===== config.mk =====
export PLATFORM = ihp-sg13g2
export DESIGN_NAME = i2c_receptor_flat
export DESIGN_NICKNAME = d
export VERILOG_FILES = /design/src/rtl/i2c_receptor_if.sv /design/src/rtl/i2c_receptor.sv /design/src/flat_wrapper.sv
export SDC_FILE = /design/constraint.sdc
export NUM_CORES = 1
export LEC_CHECK = 0
export ABC_AREA = 1
export BUFFER_PORTS_ARGS = -buffer_cell sg13g2_buf_2
export CORE_ASPECT_RATIO = 2
export CORE_MARGIN = 25
export CORE_UTILIZATION = 62
export DETAILED_ROUTE_END_ITERATION = 8
export PLACE_DENSITY = 0.95
export SLEW_MARGIN = 20
export SYNTH_ARGS = -nofsm -noshare
export SYNTH_HDL_FRONTEND = slang
export SYNTH_SLANG_ARGS = --single-unit

===== constraint.sdc =====
create_clock -name clk -period 2.18 [get_ports clk]
set_clock_uncertainty 0.1 [all_clocks]
set_input_delay 0.545 -clock clk [delete_from_list [all_inputs] [get_ports clk]]
set_output_delay 0.545 -clock clk [all_outputs]
set_load 0.005 [all_outputs]

===== src/rtl/i2c_receptor_if.sv =====
// rtl/i2c_receptor_if.sv - serial I2C loop between transaction generator (master) and target (slave)
interface i2c_receptor_if;
  logic SCL;
  logic SDA_OUT;
  logic SDA_OE;
  logic SDA_IN;

  modport master (output SCL, output SDA_OUT, output SDA_OE, input SDA_IN);
  modport slave (input SCL, input SDA_OUT, input SDA_OE, output SDA_IN);
endinterface


===== src/rtl/i2c_receptor.sv =====
// rtl/i2c_receptor.sv - I2C target: start/stop decode, address match + ACK, 16-bit write capture, read serialiser
module i2c_receptor #(
  parameter int WORD_W = 16,
  parameter int ADDR_W = 7
) (
  input  logic              clk,
  input  logic              rst,
  i2c_receptor_if.slave     bus,
  input  logic [ADDR_W-1:0] I2C_ADDR,
  input  logic [WORD_W-1:0] RD_DATA,
  output logic [WORD_W-1:0] WR_DATA,
  output logic              WR_STB,
  output logic              RD_STB,
  output logic              BUSY
);

  localparam int CNT_W = $clog2(((WORD_W > ADDR_W) ? WORD_W : ADDR_W) + 2);
  localparam logic [CNT_W-1:0] ADDR_LAST = CNT_W'(ADDR_W);
  localparam logic [CNT_W-1:0] WORD_LAST = CNT_W'(WORD_W - 1);
  localparam logic [CNT_W-1:0] WORD_FULL = CNT_W'(WORD_W);

  typedef enum logic [2:0] {
    IDLE,
    ADDR,
    ACK_ADDR,
    WRITE,
    ACK_WRITE,
    READ,
    WAIT_MACK
  } state_t;

  state_t            state;
  logic [CNT_W-1:0]  bit_cnt;
  logic [ADDR_W-1:0] addr_sr;
  logic [WORD_W-2:0] wr_sr;
  logic [WORD_W-1:0] rd_sr;
  logic              rnw;
  logic              ph;
  logic              scl_q;
  logic              sda_q;

  logic rise;
  logic fall;
  logic start;
  logic stop;
  logic sda_bit;

  assign rise  = bus.SCL & ~scl_q;
  assign fall  = ~bus.SCL & scl_q;
  assign start = bus.SCL & scl_q & sda_q & ~bus.SDA_OUT;
  assign stop  = bus.SCL & scl_q & ~sda_q & bus.SDA_OUT;
  // An undriven line reads as the pull-up level.
  assign sda_bit = bus.SDA_OE ? bus.SDA_OUT : 1'b1;

  always_ff @(posedge clk) begin
    if (rst) begin
      state      <= IDLE;
      bit_cnt    <= '0;
      addr_sr    <= '0;
      wr_sr      <= '0;
      rd_sr      <= '0;
      rnw        <= 1'b0;
      ph         <= 1'b0;
      scl_q      <= 1'b1;
      sda_q      <= 1'b1;
      bus.SDA_IN <= 1'b1;
      WR_DATA    <= '0;
      WR_STB     <= 1'b0;
      RD_STB     <= 1'b0;
      BUSY       <= 1'b0;
    end else begin
      scl_q  <= bus.SCL;
      sda_q  <= bus.SDA_OUT;
      WR_STB <= 1'b0;
      RD_STB <= 1'b0;

      if (start) begin
        state      <= ADDR;
        bit_cnt    <= '0;
        ph         <= 1'b0;
        BUSY       <= 1'b1;
        bus.SDA_IN <= 1'b1;
      end else if (stop) begin
        state      <= IDLE;
        ph         <= 1'b0;
        BUSY       <= 1'b0;
        bus.SDA_IN <= 1'b1;
      end else begin
        case (state)
          IDLE: begin
          end

          // addr_sr still holds the 7 address bits when the RNW bit arrives
          ADDR: begin
            if (rise) begin
              addr_sr <= {addr_sr[ADDR_W-2:0], bus.SDA_OUT};
              bit_cnt <= bit_cnt + CNT_W'(1);
              if (bit_cnt == ADDR_LAST) begin
                rnw <= bus.SDA_OUT;
                if (addr_sr == I2C_ADDR) begin
                  state <= ACK_ADDR;
                  ph    <= 1'b0;
                end else begin
                  state <= IDLE;
                  BUSY  <= 1'b0;
                end
              end
            end
          end

          ACK_ADDR: begin
            if (fall) begin
              if (!ph) begin
                bus.SDA_IN <= 1'b0;
                ph         <= 1'b1;
              end else begin
                ph      <= 1'b0;
                bit_cnt <= '0;
                if (rnw) begin
                  rd_sr      <= {RD_DATA[WORD_W-2:0], 1'b0};
                  RD_STB     <= 1'b1;
                  bus.SDA_IN <= RD_DATA[WORD_W-1];
                  state      <= READ;
                end else begin
                  bus.SDA_IN <= 1'b1;
                  state      <= WRITE;
                end
              end
            end
          end

          WRITE: begin
            if (rise) begin
              wr_sr   <= {wr_sr[WORD_W-3:0], sda_bit};
              bit_cnt <= bit_cnt + CNT_W'(1);
              if (bit_cnt == WORD_LAST) begin
                WR_DATA <= {wr_sr, sda_bit};
                WR_STB  <= 1'b1;
                ph      <= 1'b0;
                state   <= ACK_WRITE;
              end
            end
          end

          ACK_WRITE: begin
            if (fall) begin
              if (!ph) begin
                bus.SDA_IN <= 1'b0;
                ph         <= 1'b1;
              end else begin
                bus.SDA_IN <= 1'b1;
                ph         <= 1'b0;
                bit_cnt    <= '0;
                state      <= WRITE;
              end
            end
          end

          // rd_sr is kept pre-shifted: its MSB is always the next bit to drive
          READ: begin
            if (rise) begin
              bit_cnt <= bit_cnt + CNT_W'(1);
            end else if (fall) begin
              if (bit_cnt < WORD_FULL) begin
                bus.SDA_IN <= rd_sr[WORD_W-1];
                rd_sr      <= {rd_sr[WORD_W-2:0], 1'b0};
              end else begin
                bus.SDA_IN <= 1'b1;
                ph         <= 1'b0;
                state      <= WAIT_MACK;
              end
            end
          end

          WAIT_MACK: begin
            if (rise && !ph) begin
              if (sda_bit) begin
                state <= IDLE;
                BUSY  <= 1'b0;
              end else begin
                ph <= 1'b1;
              end
            end else if (fall && ph) begin
              rd_sr      <= {RD_DATA[WORD_W-2:0], 1'b0};
              RD_STB     <= 1'b1;
              bus.SDA_IN <= RD_DATA[WORD_W-1];
              bit_cnt    <= '0;
              ph         <= 1'b0;
              state      <= READ;
            end
          end

          default: begin
            state <= IDLE;
          end
        endcase
      end
    end
  end

endmodule


===== src/flat_wrapper.sv =====
// flat-port wrapper written by rule: the top's interface ports become plain ports
module i2c_receptor_flat 
#(
  parameter int WORD_W = 16,
  parameter int ADDR_W = 7
)
  (clk, rst, I2C_ADDR, RD_DATA, WR_DATA, WR_STB, RD_STB, BUSY, bus_SCL, bus_SDA_OUT, bus_SDA_OE, bus_SDA_IN);
  i2c_receptor_if bus_i ();
  input  logic clk;
  input  logic rst;
  input  logic [ADDR_W-1:0] I2C_ADDR;
  input  logic [WORD_W-1:0] RD_DATA;
  output logic [WORD_W-1:0] WR_DATA;
  output logic WR_STB;
  output logic RD_STB;
  output logic BUSY;
  input wire logic [$bits(bus_i.SCL)-1:0] bus_SCL;
  input wire logic [$bits(bus_i.SDA_OUT)-1:0] bus_SDA_OUT;
  input wire logic [$bits(bus_i.SDA_OE)-1:0] bus_SDA_OE;
  output wire logic [$bits(bus_i.SDA_IN)-1:0] bus_SDA_IN;
  assign bus_i.SCL = bus_SCL;
  assign bus_i.SDA_OUT = bus_SDA_OUT;
  assign bus_i.SDA_OE = bus_SDA_OE;
  assign bus_SDA_IN = bus_i.SDA_IN;
  i2c_receptor #(.WORD_W(WORD_W), .ADDR_W(ADDR_W)) u_core (.clk(clk), .rst(rst), .bus(bus_i), .I2C_ADDR(I2C_ADDR), .RD_DATA(RD_DATA), .WR_DATA(WR_DATA), .WR_STB(WR_STB), .RD_STB(RD_STB), .BUSY(BUSY));
endmodule

==> impl_results.md <==
* Place WS at 0.3644 ns
* Total CTS buffers at 17
* Fmax at 0.5992 GHz
* Global-route wire length before repair at 22,720 um
* RSZ-0062 raised after global routing: no
* Fin crit period at 1.669 ns
* TritonCTS clock tree: done
* Critical-path cell list: buf_2 -> nand2_1 -> nor3_1 -> inv_1 -> nand2_1 -> nor3_1 -> nand2_2 -> inv_4 -> buf_1 -> o21ai_1 -> a21oi_1
* Post-CTS Hold Fix Bufs at 0
* CP startpoint kind: primary input
* Gate power share at 0.187
* Layout Area Growth over Synthesis at 27.74%
* IO buf count at 47
* Setup violations, final at 0
* Vias in the first global route at 3,418
* FF+latch area at 3380 um^2
* Final WL at 14,740 um
* Distinct cells, synth at 28
* Dpl hpwl at 10,390 um
* Flop pwr share at 0.454
* Crit share post-route at 0.7656
* Most used DFF post-synth: dfrbpq_1
* Worst-Margin Slew at 0.2849 ns
* DR DRC count at 0
* Die extent in x at 122.2 um
* Worst Path Required at 2.25 ns
* Root Driver: buf_8
* Max-fanout violation count at 1
* Sw Share at 0.2402
* CTS sink cnt at 69
* Max VDD drop at 0.006710 V
* Tot GR Track Use at 0.09043
* Most common cell after layout, fill and taps aside: a21oi_1
* CP Max Fanout at 8
* DRT iter0 DRCs at 272
* Reg clk slew, reported paths at 0.03 ns
* Pwr Density at 530.2 nW/um^2
* Skew-Pair Late Insertion Delay at 0.30 ns
* Sequential share of the synthesized area at 0.5230
* Net Sw Power at 1.051 mW
* Initial antenna violation count at 0
* Clock power frac at 0.359
* Die Height at 194.4 um
* Pleak at 175.3 nW
* DR WL/cell at 25.32 um
* Final hold viol count at 0
* TAP cells at 0
* Synth Instances at 427
* Final net count at 601
* Core region area at 10,000 um^2
* Failing checks: fanout limit
* Cell Int Power at 3.325 mW
* Die footprint at 23,750 um^2
* Flop and latch count out of synthesis at 69
* Cts repair resizes at 0
* Setup WS post-layout at 0.5111 ns
* Total power at 4.377 mW
* Final core occ at 0.8253
* CTS Buffer Depth at 2
* Rel. slew slack at 0.8864
* I/O pin count at 48
* Total negative slack at 0 ns
* Slowest library cell on the worst path: nor3_1
* Via density at 6.095
* H-tree levels at 4
* Worst min-delay path category: register to register
* Slew Viols, Final at 0
* Most frequent cells in the layout: a21oi_1 (73), dfrbpq_1 (69), tiehi (69), o21ai_1 (59), inv_1 (53)
* Crit Path Category: primary input to register
* Postcts setup bufs at 0
* Max Cap Viol at 0
* Rows at 37
* FILL cells at 347
* Status: complete, but fails checks
* Vias at 3,547
* WP data arrival at 1.74 ns
* CP max stage delay at 0.19 ns
* Final Wtd Congestion at 0.5754
* Share of cells above drive strength 1 at 0.1615
* Endpoint class of the critical path: register
* Multi-input logic area at 2627 um^2
* Pin count of the biggest net entering global routing at 17
* Syn. warnings at 1
* Antenna Cells at 0
* Mapped cell area at 6463 um^2
* Mapped Avg Cell Area at 15.14 um^2
* Pre-antenna DRT Iters at 4
* Starting Density at 0.6461
* Remaining global-route overflow at 0
* Antenna Nets Post-Route at 0
synth_stat cells, types with 2 or more instances:
cell | n | area [um^2]
buf_1 | 11 | 79.83
nand3_1 | 22 | 199.6
buf_2 | 4 | 36.29
nand2b_1 | 6 | 54.43
dfrbpq_1 | 69 | 3380
nand2_1 | 44 | 319.3
inv_2 | 5 | 36.29
nand4_1 | 2 | 21.77
a21oi_1 | 73 | 662.3
inv_1 | 42 | 228.6
nand2_2 | 6 | 65.32
xor2_1 | 4 | 58.06
xnor2_1 | 4 | 58.06
nor2_1 | 22 | 159.7
nor3_1 | 8 | 72.58
nor3_2 | 3 | 48.99
nor2b_1 | 20 | 181.4
nor4_1 | 2 | 21.77
o21ai_1 | 59 | 535.2
inv_4 | 4 | 43.55
nor2_2 | 10 | 108.9
stage by stage:
step / instance area [um^2] / hold slack, ns / cells
global route: 8256 / 0.2118 / 582
finish: 8256 / 0.1920 / 582
floorplan: 6956 / 0.1675 / 495
global placement: 7446 / 0.1807 / 554
detailed placement: 7446 / 0.1886 / 554
CTS: 8256 / 0.1967 / 582
cells by family (layout without fill, tap and decap cells):
family,Yosys count,in the layout,share of synthesized area
other cells,1,69,0.001123
xor+xnor,8,8,0.01797
compound gates,133,133,0.1870
flops,69,69,0.5230
buf+inv,67,154,0.06934
simple gates,149,149,0.2016
layer usage:
layer | up-vias | share of wire | GRT usage | routed length (um)
Metal3 | 246 | 0.33 | 0.1035 | 4846
Metal2 | 1596 | 0.52 | 0.2432 | 7714
Metal1 | 1701 | - | - | -
Metal5 | - | 0.00020 | 0 | 3
Metal4 | 4 | 0.15 | 0.03478 | 2172
layout make-up:
class / instances / area share
sequential: 69 / 0.4095
multi-input combinational: 290 / 0.3182
clock buffer: 17 / 0.09077
timing repair buffer: 75 / 0.07626
tie: 69 / 0.06066
inverter: 51 / 0.03736
clock inverter: 11 / 0.007253
power by group through the flow:
stage / clock, mW / sequential, mW / combinational [mW]
after global routing: 1.64 / 2.00 / 0.903
after detailed placement: 0 / 2.00 / 0.759
after CTS: 1.58 / 1.99 / 0.796
after floorplan: 0 / 1.98 / 0.582
after global placement: 0 / 2.00 / 0.723
final: 1.57 / 1.99 / 0.820
sequential cells by signal (all words and copies together) (netlist names), 3 cells and up:
signal          flops
u_core.rd_sr       15
u_core.addr_sr      7
u_core.state        3
u_core.WR_DATA     16
u_core.wr_sr       15
u_core.bit_cnt      5
final timing paths:
path	from	to	slack, ns	cells after the start
setup reg to reg	u_core.state[0]$_SDFFE_PP0P_	u_core.WR_DATA[5]$_SDFFE_PP0P_	0.54	11
hold reg to reg	u_core.WR_DATA[4]$_SDFFE_PP0P_	u_core.WR_DATA[4]$_SDFFE_PP0P_	0.19	2
hold / removal	u_core.WR_DATA[4]$_SDFFE_PP0P_	u_core.WR_DATA[4]$_SDFFE_PP0P_	0.19	2
setup / recovery	bus_SCL	u_core.rd_sr[7]$_SDFFE_PP0P_	0.51	11
worst max-delay path, delay by kind of cell:
family / cells / cell delay (ns)
AND/OR/NAND/NOR: 5 / 0.60
buffers and inverters: 4 / 0.44
AO/OA/AOI/OAI: 2 / 0.17
Power figures use the tool's default switching activity.
